===== config.mk =====
export PLATFORM = asap7
export DESIGN_NAME = fpu_to_int
export DESIGN_NICKNAME = d
export VERILOG_FILES = /design/src/rtl/fpu_pkg.sv /design/src/rtl/fp_unpack.sv /design/src/rtl/fpu_to_int.sv
export SDC_FILE = /design/constraint.sdc
export NUM_CORES = 1
export LEC_CHECK = 0
export BUFFER_PORTS_ARGS = -buffer_cell BUFx2_ASAP7_75t_R
export CAP_MARGIN = 15
export CORE_ASPECT_RATIO = 0.6
export CORE_MARGIN = 2
export CORE_UTILIZATION = 55
export CORNER = TC
export CTS_BUF_LIST = BUFx4_ASAP7_75t_R BUFx8_ASAP7_75t_R
export DETAILED_ROUTE_END_ITERATION = 8
export PLACE_DENSITY = 0.73
export REMOVE_ABC_BUFFERS = 1
export SYNTH_ARGS = -nofsm -noshare
export SYNTH_HDL_FRONTEND = slang
export SYNTH_SLANG_ARGS = --single-unit

===== constraint.sdc =====
# times in ps, capacitances in fF
create_clock -name clock100KHz -period 470 [get_ports clock100KHz]
set_clock_uncertainty 20 [all_clocks]
set_input_delay 94 -clock clock100KHz [delete_from_list [all_inputs] [get_ports clock100KHz]]
set_output_delay 94 -clock clock100KHz [all_outputs]
set_load 5 [all_outputs]

===== src/rtl/fpu_pkg.sv =====
// Shared FPU definitions: float field layout, one-hot status codes and FSM states.
package fpu_pkg;

  localparam int SIGN_BIT = 31;
  localparam int EXP_MSB  = 30;
  localparam int EXP_LSB  = 25;
  localparam int MANT_W   = 25;
  localparam int EXP_W    = 6;

  typedef enum logic [3:0] {
    ST_NONE      = 4'b0000,
    ST_EXACT     = 4'b0001,
    ST_INEXACT   = 4'b0010,
    ST_OVERFLOW  = 4'b0100,
    ST_UNDERFLOW = 4'b1000
  } status_t;

  typedef enum logic [2:0] {
    S_IDLE,
    S_CLASSIFY,
    S_SHIFT,
    S_ROUND,
    S_DONE
  } conv_state_t;

  function automatic logic [31:0] pack_float(input logic             sign,
                                             input logic [EXP_W-1:0]  exp,
                                             input logic [MANT_W-1:0] mant);
    return {sign, exp, mant};
  endfunction

endpackage


===== src/rtl/fp_unpack.sv =====
// Splits an FPU float word into its fields and flags zero / denormal encodings.
module fp_unpack
  import fpu_pkg::*;
(
  input  logic [31:0]       i_word,
  output logic              o_sign,
  output logic [EXP_W-1:0]  o_exp,
  output logic [MANT_W-1:0] o_mant,
  output logic              o_is_zero,
  output logic              o_is_denorm
);

  assign o_sign      = i_word[SIGN_BIT];
  assign o_exp       = i_word[EXP_MSB:EXP_LSB];
  assign o_mant      = i_word[MANT_W-1:0];
  assign o_is_zero   = (i_word[EXP_MSB:0] == '0);
  assign o_is_denorm = (o_exp == '0) && (o_mant != '0);

endmodule


===== src/rtl/fpu_to_int.sv =====
// Iterative float-to-int converter: classifies the word, shifts the significand one
// bit per cycle up to the binary point, then rounds and saturates into a status code.
module fpu_to_int
  import fpu_pkg::*;
#(
  parameter int BIAS       = 31,
  parameter int ROUND_MODE = 0
) (
  input  logic        clock100KHz,
  input  logic        reset,
  input  logic        in_valid,
  output logic        in_ready,
  input  logic [31:0] op_in,
  output logic        out_valid,
  input  logic        out_ready,
  output logic [31:0] data_out,
  output logic [3:0]  status_out
);

  conv_state_t r_state, w_next_state;
  logic [31:0] r_op;
  logic [56:0] r_w;
  logic [4:0]  r_cnt;
  logic [31:0] r_data;
  status_t     r_status;
  logic        r_out_valid;

  logic              w_sign, w_is_zero, w_is_denorm;
  logic [EXP_W-1:0]  w_exp;
  logic [MANT_W-1:0] w_mant;
  logic signed [6:0] w_unb;

  fp_unpack u_unpack (
    .i_word      (r_op),
    .o_sign      (w_sign),
    .o_exp       (w_exp),
    .o_mant      (w_mant),
    .o_is_zero   (w_is_zero),
    .o_is_denorm (w_is_denorm)
  );

  assign w_unb = $signed({1'b0, w_exp}) - $signed(7'(BIAS));

  // Words that never reach the shifter resolve straight from the exponent.
  logic        w_special;
  logic [31:0] w_spec_data;
  status_t     w_spec_status;

  always_comb begin
    w_special     = 1'b1;
    w_spec_data   = '0;
    w_spec_status = ST_EXACT;
    if (w_is_zero) begin
      w_spec_status = ST_EXACT;
    end else if (w_is_denorm) begin
      w_spec_status = ST_UNDERFLOW;
    end else if ((w_unb > 7'sd31) || ((w_unb == 7'sd31) && !(w_sign && (w_mant == '0)))) begin
      w_spec_status = ST_OVERFLOW;
    end else if (w_unb == 7'sd31) begin
      w_spec_data   = 32'h8000_0000;
    end else if (w_unb < 7'sd0) begin
      w_spec_status = ST_INEXACT;
      if ((ROUND_MODE == 1) && (w_unb == -7'sd1))
        w_spec_data = w_sign ? 32'hFFFF_FFFF : 32'd1;
    end else begin
      w_special     = 1'b0;
    end
  end

  // Magnitude is 33 bits so the rounding increment cannot wrap.
  logic        w_rnd, w_inexact, w_ovf;
  logic [32:0] w_mag;
  logic [31:0] w_round_data;
  status_t     w_round_status;

  always_comb begin
    w_rnd          = (ROUND_MODE == 1) && r_w[24];
    w_mag          = {1'b0, r_w[56:25]} + {32'b0, w_rnd};
    w_inexact      = (r_w[24:0] != '0);
    w_ovf          = w_sign ? (w_mag > 33'h0_8000_0000) : (w_mag > 33'h0_7FFF_FFFF);
    w_round_data   = '0;
    w_round_status = ST_EXACT;
    if (w_ovf) begin
      w_round_status = ST_OVERFLOW;
    end else begin
      w_round_data   = w_sign ? (~w_mag[31:0] + 32'd1) : w_mag[31:0];
      w_round_status = w_inexact ? ST_INEXACT : ST_EXACT;
    end
  end

  always_ff @(posedge clock100KHz or negedge reset) begin
    if (!reset) r_state <= S_IDLE;
    else        r_state <= w_next_state;
  end

  always_comb begin
    w_next_state = r_state;
    case (r_state)
      S_IDLE:     if (in_valid) w_next_state = S_CLASSIFY;
      S_CLASSIFY: begin
        if (w_special)            w_next_state = S_DONE;
        else if (w_unb[4:0] != 0) w_next_state = S_SHIFT;
        else                      w_next_state = S_ROUND;
      end
      S_SHIFT:    if (r_cnt == 5'd1) w_next_state = S_ROUND;
      S_ROUND:    w_next_state = S_DONE;
      S_DONE:     if (r_out_valid && out_ready) w_next_state = S_IDLE;
      default:    w_next_state = S_IDLE;
    endcase
  end

  // out_valid rises one cycle after entering DONE, giving the registered result a settle cycle.
  always_ff @(posedge clock100KHz or negedge reset) begin
    if (!reset) begin
      r_op        <= '0;
      r_w         <= '0;
      r_cnt       <= '0;
      r_data      <= '0;
      r_status    <= ST_NONE;
      r_out_valid <= 1'b0;
    end else begin
      case (r_state)
        S_IDLE: if (in_valid) r_op <= op_in;
        S_CLASSIFY: begin
          r_w   <= {31'b0, 1'b1, w_mant};
          r_cnt <= w_unb[4:0];
          if (w_special) begin
            r_data   <= w_spec_data;
            r_status <= w_spec_status;
          end
        end
        S_SHIFT: begin
          r_w   <= r_w << 1;
          r_cnt <= r_cnt - 5'd1;
        end
        S_ROUND: begin
          r_data   <= w_round_data;
          r_status <= w_round_status;
        end
        S_DONE: begin
          if (!r_out_valid)   r_out_valid <= 1'b1;
          else if (out_ready) r_out_valid <= 1'b0;
        end
        default: ;
      endcase
    end
  end

  assign in_ready   = (r_state == S_IDLE);
  assign out_valid  = r_out_valid;
  assign data_out   = r_data;
  assign status_out = r_status;

endmodule


==> results.yml, run 1 <==
layout:
  postLayoutCoreUtil_pct: 64.8
  layout.nets: 869
  instances_no_fill: 922
  layout-drive-gt1-share_pct: 26.5
  antenna_cells: 0
  n_fill_cell: 947
  area_delta_synth_final_pct: 15.2
yosys:
  async_flop_share_pct: 100
  yosysTopAreaCellShare_pct: 50.6
  synth_cell_types: 39
  syn-mean-instance-area_um2: 0.156
  ys_seq_area_share_pct: 50.6
  ys_warn_count: 1
  syn_inst: 645
  synth_top_cell_by_area: "DFFASRHQNx1"
  yosys-top-cells-area: "DFFASRHQNx1 51%, AO21x1 7.4%, OAI22x1 5.4%"
  synth_ff_type: "DFFASRHQNx1"
  ys_ff_latch: 134
  syn-cell-area_um2: 100
drt:
  via_per_inst: 7.51
  drt_first_pass_iters: 3
  routedWlPerCell_um: 2.21
  num_vias: 6924
  wl_um: 2040
  drc_errors: 0
  drtIter0Drc: 287
  ant_nets: 0
sta:
  finalMaxSlewViolations: 0
  max_freq_mhz: 2470
  setup_viol: 0
  final.setup.worst_slack_ps: 65.2
  timing.hold.ws_ps: 10.2
  rsz0062_at_grt: "no"
  worst_slew_margin_rel_pct: 34.0
  period_minus_slack_ps: 405
  tightest_slew_ps: 211
  finalHoldViolCount: 0
  period_share_pct: 86.1
clock_network:
  cts_setup_buffers: 0
  path_clk_slew_ps: 17
  cts-root-buf: "BUFx4"
  cts_buffers: 17
  clk_latency_ps: 81
  clock_path_buffers: 2
  cts_tree: "built"
  htree_levels: 4
  cts.hold.buffers_added: 0
  cts_sinks: 134
  ctsResizeCount: 0
floorplanning:
  start_util_pct: 56.3
  rows: 38
  pin_count: 74
  die_h_um: 14.5
  coreArea_um2: 178
  die_x_um: 21.4
  dieArea_um2: 310
global_routing:
  grt_pass1_wl_um: 3250
  grt_start_max_net_pins: 72
  grt_pass1_vias: 6174
  grt_usage_pct: 8.06
  globalRoute.totalOverflow: 0
pwr:
  power.switching_w: 0.000733
  switching_share_pct: 41.6
  seqPwrFrac_pct: 33.1
  p_leak_nw: 76.6
  p_clk_share_pct: 16.6
  ir_drop_mv: 5.39
  power.internal_w: 0.00103
  power_per_cell_area_mw_per_mm2: 15300
  pwr-share-comb_pct: 50.3
critical_path:
  endpoint_kind: "flip-flop"
  critPathLaunch: "r_w[26]"
  cp_max_fo: 28
  critical-path-top-delay-family: "simple AND/OR/NAND/NOR gates"
  critPathBufInv: 0
  path_class: "flip-flop to flip-flop"
  worst_setup_path_start_kind: "flip-flop"
  path_depth: 6
  critPathArrivalTime_ps: 444
  crit_path_end: "status_out[0]"
  r2r-start: "r_w[26]"
  slowest_delay_ps: 89
  crit_required_ps: 510
  reg2reg_setup_slack_ps: 65
  r2r-end: "status_out[0]"
  cp_cell_sequence: "AND5x2, AND4x2, AND3x2, AO31x2, AO22x1, AO21x2"
  critPathSlowestCell: "DFFASRHQNx1"
  r2r_cells: 6
placement:
  dp.cells: 890
  pre_cts_ws_ps: 71.4
  place.port_buffers: 73
  dp_hpwl_um: 1460
  gp_congestion: 0.567
run_status:
  run_status: "finished, final reports clean"
worst_hold_path:
  hold_path_class: "input pin to asynchronous set/reset pin"
flow_run:
  drv_cap: 0
-- kinds of logic (layout without fill, tap and decap cells) --
group,after synthesis,in the layout,synth area share [%]
compound gates,204,204,23.2
xor+xnor,29,29,4.65
other cells,1,134,0.0436
buf+inv,123,191,7.12
simple gates,154,154,14.4
flops,134,134,50.6
-- area by class of cell --
class,instances,area [um^2],area share [%]
Timing Repair Buffer,84,6.60,5.71
Tap cell,76,2.22,1.92
Sequential cell,134,50.8,43.9
Multi-Input combinational cell,387,42.4,36.7
Inverter,75,3.28,2.84
Clock inverter,11,0.889,0.769
Clock buffer,21,3.60,3.11
Tie cell,134,5.86,5.07
-- sequential cells by signal, summed over array words and instances (netlist names) --
| register | count |
|---|---|
| status_out | 4 |
| r_cnt | 5 |
| r_state | 3 |
| out_valid | 1 |
| r_op | 32 |
| data_out | 32 |
| r_w | 57 |
-- metal layers --
layer  vias to the layer above  track usage (%)  wire, um
M5                           0             2.47        68
M1                        2483                -         -
M3                         515             13.9       896
M4                          73             2.86       269
M6                           0                0         0
M7                           -                0         0
M2                        3853             20.7       802
-- through the flow --
step | TNS, ps | total power [W] | instance area (um^2)
detailed placement | 0 | 0.00147 | 111
global route | 0 | 0.00183 | 116
floorplan | -3479 | 0.00131 | 102
CTS | 0 | 0.00177 | 116
finish | 0 | 0.00176 | 116
global placement | 0 | 0.00146 | 111
-- cell usage after synthesis (2+ instances only) --
cell type,count
OA211x2,26
OAI21x1,9
OA21x2,8
DFFASRHQNx1,134
AO31x2,2
OR4x1,3
AND2x2,16
OR2x2,2
NAND2x1,34
BUFx4f,2
BUFx6f,3
AO32x1,7
AND5x1,6
XOR2x2,23
AND4x1,20
BUFx3,4
AO22x1,4
AND3x1,22
BUFx2,39
NOR2x1,33
AO21x1,85
AND3x2,2
OR3x1,11
AO22x2,20
OAI22x1,37
XNOR2x2,5
AOI22x1,2
INVx1,75
-- power by group through the flow --
stage	clock network, W	logic, W	registers (W)
after global routing	0.000307	0.000928	0.000592
after floorplan	0	0.000726	0.000582
final	0.000293	0.000887	0.000584
after global placement	0	0.000875	0.000587
after detailed placement	0	0.000885	0.000589
after CTS	0.000295	0.000887	0.000584
-- layout by cell type (no fill, tap or decap), types with 22 or more instances in the layout --
cell / count
DFFASRHQNx1: 134
OAI22x1: 37
BUFx2: 72
NAND2x1: 34
AO21x1: 85
NOR2x1: 33
OA211x2: 26
AND3x1: 22
TIEHIx1: 134
INVx1: 75
XOR2x2: 23
-- how the worst min path moves through the flow --
stage	start	end	slack (ps)	depth (start not counted)
after floorplan	status_out[3]	status_out[3]	35	1
after global placement	status_out[3]	status_out[3]	37	1
after detailed placement	status_out[2]	status_out[2]	38	1
after CTS	op_in[12]	r_op[12]	12	2
after global routing	reset	data_out[10]	5	1
final	reset	data_out[10]	10	1
Power figures use the tool's default switching activity.
==> inputs of run 2 (changes only) <==
--- a/config.mk
+++ b/config.mk
@@ -8,11 +8,11 @@
 export BUFFER_PORTS_ARGS = -buffer_cell BUFx2_ASAP7_75t_R
 export CAP_MARGIN = 15
 export CORE_ASPECT_RATIO = 0.6
-export CORE_MARGIN = 2
 export CORE_UTILIZATION = 55
 export CORNER = TC
 export CTS_BUF_LIST = BUFx4_ASAP7_75t_R BUFx8_ASAP7_75t_R
 export DETAILED_ROUTE_END_ITERATION = 8
+export MAX_ROUTING_LAYER = M5
 export PLACE_DENSITY = 0.73
 export REMOVE_ABC_BUFFERS = 1
 export SYNTH_ARGS = -nofsm -noshare
==> run 2 against run 1 <==
Against the previous run:
- register-to-register slack got worse by 7 ps
- die area down 22%
- critical path depth stayed put
- power fell by 0.76%
- clock-buffer cell count up 3
- critical endpoint unchanged
- first-iteration DRC count fell by 29%
- global-route usage is 5.1 points higher
- clock power fell by 2%
- core utilization shrank 0.19 points
- worst hold slack improved by 3.6 ps
- combinational power is 1% lower
==> results.yml, run 2 (synthesis results as in run 1) <==
critical_path:
  critical-path-top-delay-family: "simple AND/OR/NAND/NOR gates"
  cp_cell_sequence: "AND5x2, AND4x2, AND3x2, AO31x2, AO22x1, AO21x2"
  path_class: "flip-flop to flip-flop"
  worst_setup_path_start_kind: "flip-flop"
  critPathSlowestCell: "DFFASRHQNx1"
  cp_max_fo: 28
  endpoint_kind: "flip-flop"
  critPathArrivalTime_ps: 451
  critPathBufInv: 0
  crit_required_ps: 509
  slowest_delay_ps: 94
placement:
  place.port_buffers: 73
  dp.cells: 889
  gp_congestion: 0.590
  dp_hpwl_um: 1370
  pre_cts_ws_ps: 66.8
drt:
  ant_nets: 0
  num_vias: 6839
  wl_um: 1930
  drtIter0Drc: 204
  via_per_inst: 7.43
  drt_first_pass_iters: 4
  drc_errors: 0
  routedWlPerCell_um: 2.10
layout:
  largest_reg_flops: 57
  layout.nets: 868
  layout-drive-gt1-share_pct: 26.4
  antenna_cells: 0
  area_delta_synth_final_pct: 14.9
  final_cell_mix: "134 x DFFASRHQNx1, 134 x TIEHIx1, 85 x AO21x1"
  instances_no_fill: 921
  n_fill_cell: 905
  regMostFlops: "r_w"
sta:
  rsz0062_at_grt: "no"
  setup_viol: 0
  worst_slew_margin_rel_pct: 29.9
  max_freq_mhz: 2430
  period_share_pct: 87.7
  finalSetupTns_ps: 0
  finalHoldViolCount: 0
  tightest_slew_ps: 224
  period_minus_slack_ps: 412
  finalMaxSlewViolations: 0
  final.setup.worst_slack_ps: 57.9
run_status:
  run_status: "finished, final reports clean"
clock_network:
  ctsResizeCount: 0
  cts_tree: "built"
  htree_levels: 4
  cts-root-buf: "BUFx4"
  cts.hold.buffers_added: 0
  cts_sinks: 134
  cts_setup_buffers: 0
  clock_path_buffers: 2
  path_clk_slew_ps: 16
  clk_latency_ps: 79
  cts_buffers: 17
pwr:
  p_clk_share_pct: 16.3
  power.internal_w: 0.00103
  p_leak_nw: 75.9
  ir_drop_mv: 6.45
  power.switching_w: 0.000719
  power_per_cell_area_mw_per_mm2: 15200
  pwr-share-comb_pct: 50.1
  seqPwrFrac_pct: 33.5
  switching_share_pct: 41.1
global_routing:
  globalRoute.totalOverflow: 0
  grt_start_max_net_pins: 87
  grt_pass1_vias: 6223
  grt_pass1_wl_um: 3130
  grt_usage_pct: 13.2
worst_hold_path:
  hold_path_class: "input pin to asynchronous set/reset pin"
floorplanning:
  rows: 38
  start_util_pct: 56.3
  die_x_um: 19.4
  dieArea_um2: 242
  die_h_um: 12.5
  pin_count: 74
  coreArea_um2: 178
flow_run:
  drv_cap: 0
==> run 2: cell count changes in the layout (fill, tap and decap cells not counted) <==
cell / delta
INVx6: -2
BUFx3: +1
INVx4: +2
INVx3: -2
BUFx10: -1
BUFx6f: -1
BUFx8: -1
BUFx4: +4
INVx5: -1
==> run 2: worst paths after layout <==
check | slack [ps] | to | start | depth (start not counted)
setup / recovery | 58 | status_out[0] | r_w[25] | 6
hold / removal | 14 | r_op[28] | reset | 1
setup reg to reg | 58 | status_out[0] | r_w[25] | 6
hold reg to reg | 37 | status_out[3] | status_out[3] | 1
max in group asynchronous | 294 | r_w[33] | reset | 2
min in group clock100KHz | 14 | r_op[14] | op_in[14] | 2
==> run 2: through the flow <==
stage / total power [W] / hold WS, ps / utilization, % / area [um^2]
final: 0.00175 / 13.8 / 64.6 / 115
after CTS: 0.00175 / 12.5 / 64.6 / 115
after floorplan: 0.00131 / 34.8 / - / 102
after global placement: 0.00145 / 36.9 / 62.2 / 111
after global routing: 0.00181 / 9.58 / 64.6 / 115
after detailed placement: 0.00147 / 37.4 / 62.2 / 111
==> run 2: final cells by class <==
type / count / area [um^2] / area share, %
Clock buffer: 24 / 3.83 / 3.32
Clock inverter: 8 / 0.583 / 0.506
Inverter: 75 / 3.28 / 2.84
Multi-Input combinational cell: 387 / 42.4 / 36.8
Sequential cell: 134 / 50.8 / 44.0
Tap cell: 76 / 2.22 / 1.92
Tie cell: 134 / 5.86 / 5.08
Timing Repair Buffer: 83 / 6.34 / 5.50
==> run 2: worst register-to-register path: cells and delay by family (launching register included) <==
family,cells,stage delay (ps)
simple gates,3,160
compound gates,3,119
flops,1,94
==> run 2: power groups by stage <==
stage                     sequential [W]  clock (W)  combinational, W
after floorplan                 0.000582          0          0.000726
after global placement          0.000589          0          0.000863
after detailed placement        0.000591          0          0.000875
after CTS                       0.000586   0.000289          0.000876
after global routing            0.000595   0.000300          0.000919
final                           0.000587   0.000286          0.000877
==> run 2: per-layer routing <==
layer	global-route usage [%]	vias to the layer above	wire, um
M1	-	2482	-
M2	26.2	3826	816
M3	17.9	459	856
M4	3.01	72	205
M5	2.77	0	56
M6	-	0	0
M7	-	-	0
